[config.mk]
export PLATFORM = ihp-sg13g2
export DESIGN_NAME = ttt_button_conditioner_flat
export DESIGN_NICKNAME = d
export VERILOG_FILES = /design/src/rtl/ttt_pkg.sv /design/src/rtl/ttt_button_conditioner_if.sv /design/src/rtl/ttt_debounce.sv /design/src/rtl/ttt_button_conditioner.sv /design/src/flat_wrapper.sv
export SDC_FILE = /design/constraint.sdc
export NUM_CORES = 1
export LEC_CHECK = 0
export ABC_AREA = 1
export BUFFER_PORTS_ARGS = -buffer_cell sg13g2_buf_2
export CAP_MARGIN = 20
export CORE_UTILIZATION = 35
export CTS_CLUSTER_SIZE = 7
export DETAILED_ROUTE_END_ITERATION = 8
export PLACE_DENSITY = 0.52
export SKIP_CTS_REPAIR_TIMING = 1
export SYNTH_ARGS = -nofsm -noshare
export SYNTH_HDL_FRONTEND = slang
export SYNTH_SLANG_ARGS = --single-unit
[constraint.sdc]
create_clock -name clk -period 1.96 [get_ports clk]
set_input_delay 0.392 -clock clk [delete_from_list [all_inputs] [get_ports clk]]
set_output_delay 0.392 -clock clk [all_outputs]
set_load 0.02 [all_outputs]
[src/rtl/ttt_pkg.sv]
// Shared types and constants for the tic-tac-toe button front end.
// Cell masks are indexed by cell number, bit 0 = cell 0.
package ttt_pkg;

  localparam int NUM_CELLS        = 9;
  localparam int IDX_W            = 4;
  localparam int DEBOUNCE_DEFAULT = 50000;

  typedef logic [8:0] cell_mask_t;

  // Index of the lowest set bit; 0 when the mask is empty.
  function automatic logic [IDX_W-1:0] lowest_idx(input cell_mask_t m);
    lowest_idx = '0;
    for (int i = NUM_CELLS - 1; i >= 0; i--) begin
      if (m[i]) lowest_idx = IDX_W'(i);
    end
  endfunction

endpackage

[src/rtl/ttt_button_conditioner_if.sv]
// Raw button pins in, conditioned press/start strobes out.
// The slave side is the conditioner; the master side is the board/game control.
interface ttt_button_conditioner_if
  import ttt_pkg::*;
  ();

  cell_mask_t       btn_raw;
  logic             start_raw;
  logic             accept;
  cell_mask_t       press_pulse;
  logic             press_valid;
  logic [IDX_W-1:0] press_idx;
  logic             start_pulse;
  logic             conflict;

  modport master (
    output btn_raw, start_raw, accept,
    input  press_pulse, press_valid, press_idx, start_pulse, conflict
  );

  modport slave (
    input  btn_raw, start_raw, accept,
    output press_pulse, press_valid, press_idx, start_pulse, conflict
  );

endinterface

[src/rtl/ttt_debounce.sv]
// Single-channel 2-flop sync + counter debounce with rising-edge detect.
// Latency: stable follows a steady input DEBOUNCE_CYCLES+1 edges after first sample.
// No backpressure: rise is a combinational one-cycle strobe off the stable flop.
module ttt_debounce #(
  parameter int DEBOUNCE_CYCLES = 4
) (
  input  logic clk,
  input  logic reset_n,
  input  logic raw,
  output logic stable,
  output logic rise,
  output logic idle
);

  localparam int CNT_W = $clog2(DEBOUNCE_CYCLES);
  localparam logic [CNT_W-1:0] CNT_MAX = CNT_W'(DEBOUNCE_CYCLES - 1);

  logic             sync1;
  logic             sync2;
  logic             stable_q;
  logic [CNT_W-1:0] cnt;

  always_ff @(posedge clk or negedge reset_n) begin
    if (!reset_n) begin
      sync1    <= 1'b0;
      sync2    <= 1'b0;
      stable   <= 1'b0;
      stable_q <= 1'b0;
      cnt      <= '0;
    end else begin
      sync1    <= raw;
      sync2    <= sync1;
      stable_q <= stable;
      // Any sample agreeing with stable restarts the count, so glitches never flip it.
      if (sync2 == stable) begin
        cnt <= '0;
      end else if (cnt == CNT_MAX) begin
        stable <= sync2;
        cnt    <= '0;
      end else begin
        cnt <= cnt + CNT_W'(1);
      end
    end
  end

  assign rise = stable & ~stable_q;
  assign idle = ~sync2 & ~stable & (cnt == '0);

endmodule

[src/rtl/ttt_button_conditioner.sv]
// Conditions 9 cell buttons + start into one-cycle strobes with arbitration and lockout.
// Latency: press pulse registered DEBOUNCE_CYCLES+2 edges after the raw level is first sampled.
// No backpressure: presses arriving while accept=0 or locked out are dropped and flagged.
module ttt_button_conditioner
  import ttt_pkg::*;
#(
  parameter int DEBOUNCE_CYCLES = DEBOUNCE_DEFAULT
) (
  input logic                     clk,
  input logic                     reset_n,
  ttt_button_conditioner_if.slave bus
);

  cell_mask_t       cell_stable;
  cell_mask_t       cell_rise;
  cell_mask_t       cell_idle;
  logic             start_rise;
  logic             start_stable_unused;
  logic             start_idle_unused;

  cell_mask_t       win_mask;
  logic [IDX_W-1:0] win_idx;
  logic             any_rise;
  logic             multi_rise;
  logic             emit;
  logic             all_idle;

  cell_mask_t       press_pulse_q;
  logic [IDX_W-1:0] press_idx_q;
  logic             press_valid_q;
  logic             start_pulse_q;
  logic             conflict_q;
  logic             lockout;
  logic             settle_pre;
  logic             settle;

  for (genvar i = 0; i < NUM_CELLS; i++) begin : g_cell
    ttt_debounce #(.DEBOUNCE_CYCLES(DEBOUNCE_CYCLES)) u_db (
      .clk     (clk),
      .reset_n (reset_n),
      .raw     (bus.btn_raw[i]),
      .stable  (cell_stable[i]),
      .rise    (cell_rise[i]),
      .idle    (cell_idle[i])
    );
  end

  ttt_debounce #(.DEBOUNCE_CYCLES(DEBOUNCE_CYCLES)) u_start_db (
    .clk     (clk),
    .reset_n (reset_n),
    .raw     (bus.start_raw),
    .stable  (start_stable_unused),
    .rise    (start_rise),
    .idle    (start_idle_unused)
  );

  always_comb begin
    win_idx    = lowest_idx(cell_rise);
    win_mask   = cell_mask_t'(1) << win_idx;
    any_rise   = |cell_rise;
    multi_rise = |(cell_rise & (cell_rise - cell_mask_t'(1)));
    emit       = any_rise & bus.accept & ~lockout;
    all_idle   = (&cell_idle) & ~(|cell_stable);
  end

  always_ff @(posedge clk or negedge reset_n) begin
    if (!reset_n) begin
      press_pulse_q <= '0;
      press_idx_q   <= '0;
      press_valid_q <= 1'b0;
      start_pulse_q <= 1'b0;
      conflict_q    <= 1'b0;
      lockout       <= 1'b1;
      settle_pre    <= 1'b0;
      settle        <= 1'b0;
    end else begin
      settle_pre    <= 1'b1;
      settle        <= settle_pre;
      press_pulse_q <= emit ? win_mask : '0;
      press_idx_q   <= emit ? win_idx : '0;
      press_valid_q <= emit;
      start_pulse_q <= start_rise;
      conflict_q    <= multi_rise | (any_rise & ~emit);
      // settle holds lockout until sync2 reflects pins that were held through reset.
      if (emit) begin
        lockout <= 1'b1;
      end else if (all_idle && settle) begin
        lockout <= 1'b0;
      end
    end
  end

  assign bus.press_pulse = press_pulse_q;
  assign bus.press_idx   = press_idx_q;
  assign bus.press_valid = press_valid_q;
  assign bus.start_pulse = start_pulse_q;
  assign bus.conflict    = conflict_q;

endmodule

[src/flat_wrapper.sv]
// flat-port wrapper written by rule: the top's interface ports become plain ports
module ttt_button_conditioner_flat import ttt_pkg::*;
#(
  parameter int DEBOUNCE_CYCLES = DEBOUNCE_DEFAULT
)
  (clk, reset_n, bus_btn_raw, bus_start_raw, bus_accept, bus_press_pulse, bus_press_valid, bus_press_idx, bus_start_pulse, bus_conflict);
  ttt_button_conditioner_if bus_i ();
  input logic clk;
  input logic reset_n;
  input wire logic [$bits(bus_i.btn_raw)-1:0] bus_btn_raw;
  input wire logic [$bits(bus_i.start_raw)-1:0] bus_start_raw;
  input wire logic [$bits(bus_i.accept)-1:0] bus_accept;
  output wire logic [$bits(bus_i.press_pulse)-1:0] bus_press_pulse;
  output wire logic [$bits(bus_i.press_valid)-1:0] bus_press_valid;
  output wire logic [$bits(bus_i.press_idx)-1:0] bus_press_idx;
  output wire logic [$bits(bus_i.start_pulse)-1:0] bus_start_pulse;
  output wire logic [$bits(bus_i.conflict)-1:0] bus_conflict;
  assign bus_i.btn_raw = bus_btn_raw;
  assign bus_i.start_raw = bus_start_raw;
  assign bus_i.accept = bus_accept;
  assign bus_press_pulse = bus_i.press_pulse;
  assign bus_press_valid = bus_i.press_valid;
  assign bus_press_idx = bus_i.press_idx;
  assign bus_start_pulse = bus_i.start_pulse;
  assign bus_conflict = bus_i.conflict;
  ttt_button_conditioner #(.DEBOUNCE_CYCLES(DEBOUNCE_CYCLES)) u_core (.clk(clk), .reset_n(reset_n), .bus(bus_i));
endmodule
==> metrics.txt, run 1 <==
# TYPE chip_impl_metric gauge
chip_impl_info{name="run_status",value="completed"} 1
chip_impl_metric{name="hold_slack",unit="ps"} 190
chip_impl_metric{name="dpl_cell_area",unit="sq mm"} 0.0183
chip_impl_metric{name="worst_slack",unit="ps"} 416
chip_impl_info{name="cpLargestDelayFamily",value="simple AND/OR/NAND/NOR gates"} 1
chip_impl_metric{name="grt_first_pass_wirelength",unit="um"} 44100
chip_impl_info{name="yosys-top-cells-count",value="sg13g2_nor2_1, sg13g2_dfrbpq_1, sg13g2_inv_1"} 1
chip_impl_metric{name="metal4_track_usage_gr",unit="%"} 0
chip_impl_metric{name="drt_first_iter_violations",unit=""} 233
chip_impl_metric{name="dp.final_hpwl",unit="um"} 20500
chip_impl_info{name="hold_path.class",value="register to register"} 1
chip_impl_metric{name="ir_worst_vdd",unit="V"} 0.00942
chip_impl_metric{name="pin_count_of_the_biggest_net_entering_global_routing",unit=""} 9
chip_impl_metric{name="tapCellCount",unit=""} 0
chip_impl_info{name="ys_dominant_reg_cell",value="sg13g2_dfrbpq_1"} 1
chip_impl_metric{name="top_level_ports",unit=""} 29
chip_impl_metric{name="r2r_cells",unit=""} 9
chip_impl_metric{name="grtUsagemetal2",unit="%"} 12.8
chip_impl_metric{name="placement.setup.worst_slack",unit="ps"} 412
chip_impl_metric{name="drt-wirelength-per-cell",unit="um"} 23.2
chip_impl_metric{name="placedCellCount",unit=""} 1128
chip_impl_metric{name="cp_num_cells",unit=""} 9
chip_impl_metric{name="clock_path_buffers",unit=""} 3
chip_impl_info{name="synth_largest_area_cell",value="sg13g2_dfrbpq_1"} 1
chip_impl_metric{name="drt_wl_total",unit="um"} 27100
chip_impl_metric{name="die_width",unit="um"} 259
chip_impl_metric{name="numClockSinks",unit=""} 218
chip_impl_info{name="cp-end-kind",value="register"} 1
chip_impl_metric{name="detail_route.drc_violations",unit=""} 0
chip_impl_info{name="worstSetupEndpoint",value="u_core.g_cell[5].u_db.cnt[15]"} 1
chip_impl_metric{name="pwr_density_cell",unit="mW/mm^2"} 521
chip_impl_metric{name="drtAntennaViolNets",unit=""} 0
chip_impl_info{name="tritoncts",value="built"} 1
chip_impl_metric{name="synth_sequential_area_ratio",unit="%"} 60.6
chip_impl_info{name="worst_setup_path_startpoint",value="u_core.g_cell[5].u_db.cnt[0]"} 1
chip_impl_metric{name="mappedNetlistArea",unit="sq mm"} 0.0176
chip_impl_metric{name="min_period_over_period",unit="%"} 78.8
chip_impl_metric{name="fillCellCount",unit=""} 3003
chip_impl_metric{name="globalRoute.totalOverflow",unit=""} 0
chip_impl_metric{name="finish.net_count",unit=""} 1184
chip_impl_metric{name="global_route.usage.metal3",unit="%"} 9.04
chip_impl_metric{name="final_setup_tns",unit="ps"} 0
chip_impl_metric{name="crit_buf_inv",unit=""} 0
chip_impl_info{name="grt_setup_unrepaired",value="false"} 1
chip_impl_metric{name="crit_arrival",unit="ps"} 1710
chip_impl_metric{name="p_leak",unit="nW"} 1910
chip_impl_metric{name="insertion_delay",unit="ps"} 290
chip_impl_metric{name="relSlewSlack",unit="%"} 82.6
chip_impl_metric{name="htree_levels",unit=""} 3
chip_impl_metric{name="via_density_per_instance",unit=""} 5.87
chip_impl_metric{name="initial_core_util",unit="%"} 35.9
chip_impl_metric{name="drt_pass1_iterations",unit=""} 4
chip_impl_metric{name="syn_area_per_cell",unit="sq um"} 16.8
chip_impl_metric{name="net_count_of_the_mapped_netlist",unit=""} 1064
chip_impl_metric{name="maxCapViolCount",unit=""} 0
chip_impl_metric{name="drive_gt1_share",unit="%"} 11.4
chip_impl_info{name="critPathSlowestCell",value="sg13g2_nand4_1"} 1
chip_impl_metric{name="num_antenna_cells",unit=""} 0
chip_impl_metric{name="final_estimated_routing_congestion_in_global_placement",unit=""} 0.465
chip_impl_metric{name="rows",unit=""} 58
chip_impl_metric{name="clk_pin_slew_worst_paths",unit="ps"} 20
chip_impl_metric{name="reg2reg_slack",unit="ps"} 420
chip_impl_info{name="top_usage_layer",value="Metal2"} 1
chip_impl_info{name="cp-start-kind",value="register"} 1
chip_impl_metric{name="drv_fanout",unit=""} 0
chip_impl_metric{name="worst_ep_required_time",unit="ps"} 2130
chip_impl_metric{name="post-synth-top-area-fraction",unit="%"} 60.6
chip_impl_info{name="worst_r2r_startpoint",value="u_core.g_cell[5].u_db.cnt[0]"} 1
chip_impl_metric{name="syn2layout_area_growth",unit="%"} 13.4
chip_impl_metric{name="worstMarginPinSlew",unit="ps"} 436
chip_impl_info{name="synthMostInstantiatedCell",value="sg13g2_nor2_1"} 1
chip_impl_metric{name="timing.critical_path.slowest_cell_delay",unit="ps"} 270
chip_impl_metric{name="crit_path_max_fanout",unit=""} 5
chip_impl_metric{name="final_period_minus_worst_setup_slack",unit="ps"} 1540
chip_impl_info{name="clock-root-buffer",value="sg13g2_buf_8"} 1
chip_impl_info{name="worstSetupPathType",value="register to register"} 1
chip_impl_metric{name="post_synth_inst_count",unit=""} 1051
chip_impl_metric{name="via_count_of_the_first_global_routing_pass",unit=""} 7264
chip_impl_metric{name="grtUsageTotal",unit="%"} 5.37
chip_impl_info{name="synth.area.top_cells",value="sg13g2_dfrbpq_1, sg13g2_nor2_1, sg13g2_nor3_1, sg13g2_inv_1, sg13g2_nand2_1"} 1
chip_impl_metric{name="core-area",unit="sq mm"} 0.0490
chip_impl_metric{name="synth-seq-cells",unit=""} 218
chip_impl_metric{name="numCtsBuffers",unit=""} 41
chip_impl_metric{name="ys_types",unit=""} 27
chip_impl_metric{name="setup_violations",unit=""} 0
chip_impl_metric{name="report.final.hold_viol_count",unit=""} 0
chip_impl_metric{name="ys.warnings.count",unit=""} 1
chip_impl_metric{name="postLayoutCellArea",unit="sq mm"} 0.0200
chip_impl_metric{name="route.vias.total",unit=""} 6870
chip_impl_metric{name="antenna_found_initial",unit=""} 0
chip_impl_metric{name="floorplan.die_area",unit="sq mm"} 0.0672
chip_impl_metric{name="final.setup_skew",unit="ps"} 7.01
chip_impl_info{name="r2r_end",value="u_core.g_cell[5].u_db.cnt[15]"} 1
chip_impl_metric{name="die_height",unit="um"} 259
chip_impl_metric{name="timing.final.max_slew_violations",unit=""} 0
chip_impl_metric{name="instances_no_fill",unit=""} 1171
chip_impl_metric{name="achievable-frequency",unit="MHz"} 648
chip_impl_metric{name="place.port_buffers",unit=""} 28
chip_impl_info{name="crit_path_cell_trace",value="nand3_1 -> nor2_2 -> nand4_1 -> nor3_2 -> nand4_1 -> nor3_2 -> nand3_1 -> nand2b_2 -> nor2_2"} 1
[routing by layer]
layer,vias to the layer above,wire length [um]
Metal5,-,0
Metal4,0,286
Metal3,43,12500
Metal2,2986,14300
Metal1,3841,-
[stage by stage]
step,power [W],utilization (%)
floorplan,0.00622,-
global placement,0.00634,37.2
detailed placement,0.00634,37.2
CTS,0.0105,40.7
global route,0.0107,40.7
finish,0.0104,40.7
[worst min path at each step]
stage / from / endpoint / depth (start not counted) / slack [ps]
6_report: u_core.g_cell[3].u_db.sync1 / u_core.g_cell[3].u_db.sync2 / 0 / 190
5_1_grt: bus_start_raw / u_core.u_start_db.sync1 / 1 / 150
4_1_cts: bus_start_raw / u_core.u_start_db.sync1 / 1 / 160
3_5_place_dp: u_core.g_cell[3].u_db.sync1 / u_core.g_cell[3].u_db.sync2 / 0 / 180
3_3_place_gp: u_core.settle_pre / u_core.settle / 0 / 180
2_1_floorplan: u_core.g_cell[0].u_db.sync1 / u_core.g_cell[0].u_db.sync2 / 0 / 180
[final cells by class]
type	count	area (sq um)	share of cell area (%)
repair buffers	80	666	3.33
multi-input cells	665	6010	30.1
flip-flops and latches	218	10700	53.5
tie cells	1	7.26	0.0363
clock inverters	1	5.44	0.0273
clock buffers	42	1710	8.56
inverters	164	893	4.47
[where the power goes]
group,switching (W),total [W],internal (W)
combinational,0.000133,0.000189,0.0000558
clock,0.00134,0.00412,0.00278
sequential,0.0000264,0.00610,0.00608
[registers in the layout, summed over array words and instances (netlist names), 4 cells and up]
| register | count |
|---|---|
| u_core.g_cell.u_db.cnt | 144 |
| u_core.u_start_db.cnt | 16 |
| u_core.g_cell.u_db.stable | 9 |
| u_core.g_cell.u_db.stable_q | 9 |
| u_core.g_cell.u_db.sync1 | 9 |
| u_core.g_cell.u_db.sync2 | 9 |
| u_core.bus.press_pulse | 8 |
| u_core.bus.press_idx | 4 |
[layout by cell type, fill, tap and decap left out]
cell type | Yosys | routed
sg13g2_a21o_1 | 1 | 1
sg13g2_a21oi_1 | 7 | 7
sg13g2_a22oi_1 | 2 | 2
sg13g2_and2_1 | 5 | 5
sg13g2_and3_1 | 4 | 4
sg13g2_buf_1 | 3 | 44
sg13g2_buf_16 | 0 | 33
sg13g2_buf_2 | 0 | 34
sg13g2_buf_4 | 0 | 1
sg13g2_buf_8 | 0 | 10
sg13g2_dfrbpq_1 | 218 | 218
sg13g2_inv_1 | 164 | 165
sg13g2_mux2_1 | 7 | 7
sg13g2_nand2_1 | 78 | 78
sg13g2_nand2_2 | 13 | 13
sg13g2_nand2b_1 | 12 | 12
sg13g2_nand2b_2 | 2 | 2
sg13g2_nand3_1 | 31 | 31
sg13g2_nand4_1 | 21 | 21
sg13g2_nor2_1 | 222 | 222
sg13g2_nor2_2 | 10 | 10
sg13g2_nor2b_1 | 6 | 6
sg13g2_nor2b_2 | 10 | 10
sg13g2_nor3_1 | 147 | 147
sg13g2_nor3_2 | 19 | 19
sg13g2_nor4_1 | 37 | 37
sg13g2_nor4_2 | 2 | 2
sg13g2_o21ai_1 | 15 | 15
sg13g2_tiehi | 1 | 1
sg13g2_xnor2_1 | 2 | 2
sg13g2_xor2_1 | 12 | 12
[cells by family (layout without fill, tap and decap cells)]
kind of cell,count (synthesis),in the layout,share of synthesized area (%)
buffers and inverters,167,287,5.19
xor gates and xnor gates,14,14,1.15
AOI/OAI and AO/OA,25,25,1.33
other,1,1,0.0412
DFF,218,218,60.6
and+or+nand+nor,619,619,30.9
muxes,7,7,0.721
Note: power is estimated with default switching activity, not from simulation.
==> run 2, diff against run 1 <==
--- a/config.mk
+++ b/config.mk
@@ -11,7 +11,7 @@
 export CORE_UTILIZATION = 35
 export CTS_CLUSTER_SIZE = 7
 export DETAILED_ROUTE_END_ITERATION = 8
-export PLACE_DENSITY = 0.52
+export PLACE_DENSITY = 0.53
 export SKIP_CTS_REPAIR_TIMING = 1
 export SYNTH_ARGS = -nofsm -noshare
 export SYNTH_HDL_FRONTEND = slang
==> constraint.sdc (replaced) <==
create_clock -name clk -period 1.28 [get_ports clk]
set_input_delay 0.256 -clock clk [delete_from_list [all_inputs] [get_ports clk]]
set_output_delay 0.256 -clock clk [all_outputs]
set_load 0.02 [all_outputs]
==> run 2 against run 1 <==
Effect of this change: the flow now finishes with violations (negative setup slack); clock power grew 54%; die area unchanged; sequential power grew 53%; fmax up 15%; sequential share of layout area down 4.7 points; clock skew increased by 0.55 ps; power is 54% higher; critical path depth increased by 3; setup slack lost 480 ps; global-route usage up 0.28 points; cell area rose by 9.8%; largest power group unchanged; highest routed layer unchanged.
==> metrics.txt, run 2 (synthesized netlist as in run 1, its figures left out) <==
# TYPE chip_impl_metric gauge
chip_impl_info{name="run_status",value="finished, violations left"} 1
chip_impl_info{name="failed_checks",value="negative setup slack"} 1
chip_impl_metric{name="pwr_density_cell",unit="mW/mm^2"} 733
chip_impl_metric{name="core-area",unit="sq mm"} 0.0490
chip_impl_metric{name="htree_levels",unit=""} 3
chip_impl_metric{name="maxCapViolCount",unit=""} 0
chip_impl_metric{name="cell_internal_pwr",unit="W"} 0.0137
chip_impl_info{name="most-common-layout-cells",value="sg13g2_dfrbpq_1, sg13g2_nor2_1, sg13g2_buf_1"} 1
chip_impl_metric{name="clock_path_buffers",unit=""} 3
chip_impl_metric{name="min_period_over_period",unit="%"} 105
chip_impl_info{name="crit_path_cell_trace",value="nand3_1 -> nor2b_2 -> nand2_2 -> nor2_2 -> nand2_2 -> nor3_2 -> nand3_1 -> nor2b_2 -> nand2_2 -> nor2_2 -> nor2_1 -> nor3_1"} 1
chip_impl_metric{name="drive_gt1_share",unit="%"} 20.1
chip_impl_metric{name="drt_wl_total",unit="um"} 28900
chip_impl_metric{name="pin_count_of_the_biggest_net_entering_global_routing",unit=""} 9
chip_impl_info{name="cp-end-kind",value="register"} 1
chip_impl_metric{name="netSwitchingPower",unit="W"} 0.00235
chip_impl_metric{name="setup_violations",unit=""} 6
chip_impl_info{name="grt_setup_unrepaired",value="true"} 1
chip_impl_metric{name="antenna_found_initial",unit=""} 0
chip_impl_metric{name="numClockSinks",unit=""} 218
chip_impl_metric{name="rows",unit=""} 58
chip_impl_metric{name="drt_first_iter_violations",unit=""} 241
chip_impl_metric{name="metal4_track_usage_gr",unit="%"} 0
chip_impl_metric{name="via_count_of_the_first_global_routing_pass",unit=""} 7944
chip_impl_metric{name="globalRoute.totalOverflow",unit=""} 0
chip_impl_metric{name="placement.setup.worst_slack",unit="ps"} -114
chip_impl_metric{name="worstMarginPinSlew",unit="ps"} 316
chip_impl_metric{name="ir_worst_vdd",unit="V"} 0.0272
chip_impl_metric{name="drt_pass1_iterations",unit=""} 4
chip_impl_metric{name="numCtsBuffers",unit=""} 41
chip_impl_info{name="cp_common_cell",value="sg13g2_nand2_2"} 1
chip_impl_metric{name="insertion_delay",unit="ps"} 290
chip_impl_metric{name="drv_fanout",unit=""} 0
chip_impl_info{name="worstSetupPathType",value="register to register"} 1
chip_impl_metric{name="worst_slack",unit="ps"} -60.4
chip_impl_metric{name="tapCellCount",unit=""} 0
chip_impl_metric{name="drt-wirelength-per-cell",unit="um"} 21.4
chip_impl_metric{name="final_estimated_routing_congestion_in_global_placement",unit=""} 0.452
chip_impl_metric{name="crit_arrival",unit="ps"} 1490
chip_impl_metric{name="die_height",unit="um"} 259
chip_impl_metric{name="finish.net_count",unit=""} 1359
chip_impl_metric{name="grtUsageTotal",unit="%"} 5.65
chip_impl_metric{name="floorplan.die_area",unit="sq mm"} 0.0672
chip_impl_metric{name="cp_num_cells",unit=""} 12
chip_impl_metric{name="seq_power_share",unit="%"} 58.2
chip_impl_metric{name="p_leak",unit="nW"} 1810
chip_impl_info{name="largest_registers",value="u_core.g_cell.u_db.cnt x144, u_core.u_start_db.cnt x16"} 1
chip_impl_metric{name="timing.final.max_slew_violations",unit=""} 0
chip_impl_metric{name="power.clock.fraction",unit="%"} 39.6
chip_impl_info{name="critPathSlowestCell",value="sg13g2_dfrbpq_1"} 1
chip_impl_metric{name="largest_register_ff_count",unit=""} 144
chip_impl_metric{name="p_sw_share",unit="%"} 14.6
chip_impl_metric{name="hold_depth",unit=""} 1
chip_impl_metric{name="initial_core_util",unit="%"} 35.9
chip_impl_metric{name="report.final.hold_viol_count",unit=""} 0
chip_impl_info{name="cpLargestDelayFamily",value="simple AND/OR/NAND/NOR gates"} 1
chip_impl_metric{name="r2r_cells",unit=""} 12
chip_impl_metric{name="clk_pin_slew_worst_paths",unit="ps"} 20
chip_impl_metric{name="dp.final_hpwl",unit="um"} 21800
chip_impl_metric{name="place.port_buffers",unit=""} 28
chip_impl_metric{name="comb_power_share",unit="%"} 2.3
chip_impl_info{name="cp-start-kind",value="register"} 1
chip_impl_metric{name="achievable-frequency",unit="MHz"} 746
chip_impl_metric{name="global_route.usage.metal3",unit="%"} 9.51
chip_impl_metric{name="grtUsagemetal2",unit="%"} 13.4
chip_impl_metric{name="finalCoreUtilization",unit="%"} 44.7
chip_impl_metric{name="top_level_ports",unit=""} 29
chip_impl_metric{name="timing.critical_path.slowest_cell_delay",unit="ps"} 180
chip_impl_metric{name="final_setup_tns",unit="ps"} -138
chip_impl_metric{name="drtAntennaViolNets",unit=""} 0
chip_impl_metric{name="detail_route.drc_violations",unit=""} 0
chip_impl_info{name="tritoncts",value="built"} 1
chip_impl_metric{name="power",unit="W"} 0.0161
chip_impl_metric{name="num_antenna_cells",unit=""} 0
chip_impl_metric{name="route.vias.total",unit=""} 7594
chip_impl_metric{name="hold_slack",unit="ps"} 54.7
chip_impl_info{name="top_usage_layer",value="Metal2"} 1
chip_impl_info{name="largest_register",value="u_core.g_cell.u_db.cnt"} 1
chip_impl_info{name="layout_commonest_cell",value="sg13g2_dfrbpq_1"} 1
chip_impl_metric{name="via_density_per_instance",unit=""} 5.63
chip_impl_info{name="hold_path.class",value="primary input to register"} 1
chip_impl_metric{name="worst_ep_required_time",unit="ps"} 1430
chip_impl_metric{name="final_period_minus_worst_setup_slack",unit="ps"} 1340
chip_impl_metric{name="crit_buf_inv",unit=""} 0
chip_impl_metric{name="die_width",unit="um"} 259
chip_impl_info{name="clock-root-buffer",value="sg13g2_buf_8"} 1
chip_impl_metric{name="final.setup_skew",unit="ps"} 7.56
chip_impl_metric{name="syn2layout_area_growth",unit="%"} 24.5
chip_impl_metric{name="relSlewSlack",unit="%"} 87.4
chip_impl_metric{name="grt_first_pass_wirelength",unit="um"} 47200
chip_impl_metric{name="crit_path_max_fanout",unit=""} 3
==> run 2: worst paths after layout <==
path	start	slack (ps)	to
max	u_core.g_cell[0].u_db.cnt[0]	-60	u_core.g_cell[0].u_db.cnt[15]
min	bus_btn_raw[8]	50	u_core.g_cell[8].u_db.sync1
max reg2reg	u_core.g_cell[0].u_db.cnt[0]	-60	u_core.g_cell[0].u_db.cnt[15]
min reg2reg	u_core.g_cell[2].u_db.sync1	190	u_core.g_cell[2].u_db.sync2
max in group asynchronous	reset_n	580	u_core.g_cell[3].u_db.cnt[3]
min in group asynchronous	reset_n	370	u_core.g_cell[6].u_db.cnt[7]
==> run 2: cell type report <==
class                      instances  area, sq um
clock buffer                      45         1730
clock inverter                     1         5.44
sequential                       218        10700
fill                            2954        27100
inverter                         164          905
tie                                1         7.26
timing repair buffer             255         2110
multi-input combinational        665         6460
==> run 2: metal layers <==
| layer | wire length, um | vias up | part of all wire (%) |
|---|---|---|---|
| Metal5 | 0 | - | 0 |
| Metal2 | 15600 | 3354 | 54 |
| Metal3 | 13000 | 46 | 45 |
| Metal1 | - | 4194 | - |
| Metal4 | 238 | 0 | 0.82 |
==> run 2: through the flow <==
step / area [sq um] / cells
CTS: 21200 / 1314
detailed placement: 19400 / 1268
finish: 21900 / 1349
global route: 21900 / 1349
floorplan: 17700 / 1051
global placement: 19400 / 1268
==> run 2: power groups by stage <==
stage	registers, W	clock network [W]	logic, W
final	0.00935	0.00636	0.000363
after CTS	0.00934	0.00645	0.000358
after floorplan	0.00941	0	0.000111
after global routing	0.00935	0.00673	0.000411
after global placement	0.00941	0	0.000356
after detailed placement	0.00941	0	0.000356
==> run 3, diff against run 2 <==
--- a/config.mk
+++ b/config.mk
@@ -12,6 +12,7 @@
 export CTS_CLUSTER_SIZE = 7
 export DETAILED_ROUTE_END_ITERATION = 8
 export PLACE_DENSITY = 0.53
+export RECOVER_POWER = 50
 export SKIP_CTS_REPAIR_TIMING = 1
 export SYNTH_ARGS = -nofsm -noshare
 export SYNTH_HDL_FRONTEND = slang
==> run 3 against run 2 <==
Effect of this change: the flow still finishes with violations (negative setup slack); first-iteration DRC count up 15%; clock power about the same; sequential power hardly changed; count of clock-buffer cells in the layout unchanged; cell area fell by 0.57%; setup slack got worse by 2.1 ps; register-to-register slack about the same.
==> metrics.txt, run 3 (synthesized netlist as in run 1, its figures left out) <==
# TYPE chip_impl_metric gauge
chip_impl_metric{name="place.port_buffers",unit=""} 28
chip_impl_metric{name="top_level_ports",unit=""} 29
chip_impl_info{name="largest_registers",value="u_core.g_cell.u_db.cnt x144, u_core.u_start_db.cnt x16"} 1
chip_impl_info{name="most-common-layout-cells",value="sg13g2_buf_1, sg13g2_dfrbpq_1, sg13g2_nor2_1"} 1
chip_impl_metric{name="drv_fanout",unit=""} 0
chip_impl_metric{name="dpl_cell_area",unit="sq mm"} 0.0194
chip_impl_info{name="cp-end-kind",value="register"} 1
chip_impl_metric{name="timing.critical_path.slowest_cell_delay",unit="ps"} 180
chip_impl_metric{name="clock_path_buffers",unit=""} 3
chip_impl_info{name="failed_checks",value="negative setup slack"} 1
chip_impl_metric{name="die_height",unit="um"} 259
chip_impl_metric{name="htree_levels",unit=""} 3
chip_impl_metric{name="largest_register_ff_count",unit=""} 144
chip_impl_metric{name="floorplan.die_area",unit="sq mm"} 0.0672
chip_impl_info{name="cpLargestDelayFamily",value="simple AND/OR/NAND/NOR gates"} 1
chip_impl_metric{name="initial_core_util",unit="%"} 35.9
chip_impl_metric{name="tapCellCount",unit=""} 0
chip_impl_info{name="grt_setup_unrepaired",value="true"} 1
chip_impl_metric{name="crit_buf_inv",unit=""} 0
chip_impl_info{name="worstHoldStart",value="bus_btn_raw[7]"} 1
chip_impl_metric{name="pin_count_of_the_biggest_net_entering_global_routing",unit=""} 9
chip_impl_metric{name="rows",unit=""} 58
chip_impl_metric{name="crit_arrival",unit="ps"} 1490
chip_impl_metric{name="crit_path_max_fanout",unit=""} 3
chip_impl_info{name="run_status",value="finished, violations left"} 1
chip_impl_metric{name="min_period_over_period",unit="%"} 105
chip_impl_metric{name="final.setup_skew",unit="ps"} 7.28
chip_impl_metric{name="route.vias.total",unit=""} 7596
chip_impl_metric{name="setup_violations",unit=""} 6
chip_impl_metric{name="final_period_minus_worst_setup_slack",unit="ps"} 1340
chip_impl_metric{name="final_estimated_routing_congestion_in_global_placement",unit=""} 0.452
chip_impl_info{name="cp_common_cell",value="sg13g2_nand2_2"} 1
chip_impl_metric{name="report.final.hold_viol_count",unit=""} 0
chip_impl_metric{name="pwr_density_cell",unit="mW/mm^2"} 736
chip_impl_metric{name="grt_first_pass_wirelength",unit="um"} 47200
chip_impl_info{name="tritoncts",value="built"} 1
chip_impl_metric{name="drt_first_iter_violations",unit=""} 278
chip_impl_metric{name="finalCoreUtilization",unit="%"} 44.4
chip_impl_metric{name="via_density_per_instance",unit=""} 5.63
chip_impl_metric{name="drt_pass1_iterations",unit=""} 4
chip_impl_metric{name="worstMarginPinSlew",unit="ps"} 317
chip_impl_info{name="critPathSlowestCell",value="sg13g2_dfrbpq_1"} 1
chip_impl_metric{name="postLayoutCellArea",unit="sq mm"} 0.0218
chip_impl_metric{name="globalRoute.totalOverflow",unit=""} 0
chip_impl_metric{name="insertion_delay",unit="ps"} 290
chip_impl_info{name="largest_register",value="u_core.g_cell.u_db.cnt"} 1
chip_impl_metric{name="drive_gt1_share",unit="%"} 18.4
chip_impl_metric{name="timing.final.max_slew_violations",unit=""} 0
chip_impl_metric{name="numCtsBuffers",unit=""} 41
chip_impl_info{name="worstSetupPathType",value="register to register"} 1
chip_impl_metric{name="drt-wirelength-per-cell",unit="um"} 21.4
chip_impl_metric{name="worst_ep_required_time",unit="ps"} 1430
chip_impl_metric{name="maxCapViolCount",unit=""} 0
chip_impl_metric{name="p_leak",unit="nW"} 1810
chip_impl_metric{name="relSlewSlack",unit="%"} 87.4
chip_impl_info{name="clock-root-buffer",value="sg13g2_buf_8"} 1
chip_impl_metric{name="clk_pin_slew_worst_paths",unit="ps"} 20
chip_impl_info{name="cp-start-kind",value="register"} 1
chip_impl_info{name="worst_setup_path_startpoint",value="u_core.g_cell[0].u_db.cnt[0]"} 1
chip_impl_metric{name="die_width",unit="um"} 259
chip_impl_metric{name="via_count_of_the_first_global_routing_pass",unit=""} 7944
chip_impl_metric{name="finish.net_count",unit=""} 1359
chip_impl_metric{name="ir_worst_vdd",unit="V"} 0.0271
chip_impl_info{name="worst_r2r_startpoint",value="u_core.g_cell[0].u_db.cnt[0]"} 1
chip_impl_metric{name="dp.final_hpwl",unit="um"} 21800
chip_impl_metric{name="numClockSinks",unit=""} 218
chip_impl_metric{name="drtAntennaViolNets",unit=""} 0
chip_impl_metric{name="worst_slack",unit="ps"} -62.5
chip_impl_metric{name="num_antenna_cells",unit=""} 0
chip_impl_metric{name="grtUsageTotal",unit="%"} 5.65
chip_impl_info{name="crit_path_cell_trace",value="nand3_1 -> nor2b_2 -> nand2_2 -> nor2_2 -> nand2_2 -> nor3_2 -> nand3_1 -> nor2b_2 -> nand2_2 -> nor2_2 -> nor2_1 -> nor3_1"} 1
chip_impl_info{name="layout_commonest_cell",value="sg13g2_buf_1"} 1
chip_impl_info{name="hold_path.class",value="primary input to register"} 1
chip_impl_metric{name="syn2layout_area_growth",unit="%"} 23.8
chip_impl_metric{name="drt_wl_total",unit="um"} 28900
chip_impl_metric{name="core-area",unit="sq mm"} 0.0490
chip_impl_metric{name="placement.setup.worst_slack",unit="ps"} -114
chip_impl_metric{name="antenna_found_initial",unit=""} 0
chip_impl_metric{name="detail_route.drc_violations",unit=""} 0
chip_impl_metric{name="achievable-frequency",unit="MHz"} 745
==> run 3: layout make-up <==
class	instances	area, sq um
Tie cell	1	7.26
Multi-Input combinational cell	665	6460
Inverter	164	905
Timing Repair Buffer	255	1980
Clock inverter	1	5.44
Sequential cell	218	10700
Fill cell	2966	27200
Clock buffer	45	1730
==> run 3: per-layer routing <==
metal | wire length, um | global-route usage [%] | vias to the layer above | part of all wire, %
Metal5 | 0 | 0 | - | 0
Metal3 | 13100 | 9.51 | 34 | 45
Metal1 | - | - | 4198 | -
Metal2 | 15700 | 13.4 | 3364 | 54
Metal4 | 126 | 0 | 0 | 0.44
==> run 3: worst paths after layout <==
path	endpoint	slack, ps	cells after the start
worst min register to register	u_core.g_cell[2].u_db.sync2	190	0
worst min-delay path	u_core.g_cell[7].u_db.sync1	60	1
min in group asynchronous	u_core.g_cell[6].u_db.cnt[7]	440	2
max in group asynchronous	u_core.g_cell[0].u_db.cnt[1]	220	4
worst max register to register	u_core.g_cell[0].u_db.cnt[15]	-60	12
worst max-delay path	u_core.g_cell[0].u_db.cnt[15]	-60	12
==> run 3: report_power, final <==
group,switching [W],internal [W]
sequential,0.0000332,0.00931
clock,0.00208,0.00428
combinational,0.000232,0.000109
==> run 3: worst reg2reg max path, stage by stage, from the launching register on <==
cell	delay, ps
sg13g2_dfrbpq_1	180
sg13g2_nand3_1	140
sg13g2_nor2b_2	90
sg13g2_nand2_2	70
sg13g2_nor2_2	70
sg13g2_nand2_2	60
sg13g2_nor3_2	100
sg13g2_nand3_1	130
sg13g2_nor2b_2	90
sg13g2_nand2_2	80
sg13g2_nor2_2	80
sg13g2_nor2_1	40
sg13g2_nor3_1	70
==> run 3: through the flow <==
stage               cells  hold slack [ps]  setup TNS, ps  total power [W]
floorplan            1051              184           -192          0.00952
global placement     1268              184           -159          0.00976
detailed placement   1268              184           -331          0.00977
CTS                  1314             26.5           -464           0.0162
global route         1349             10.7          -2900           0.0165
finish               1349             55.3           -137           0.0160
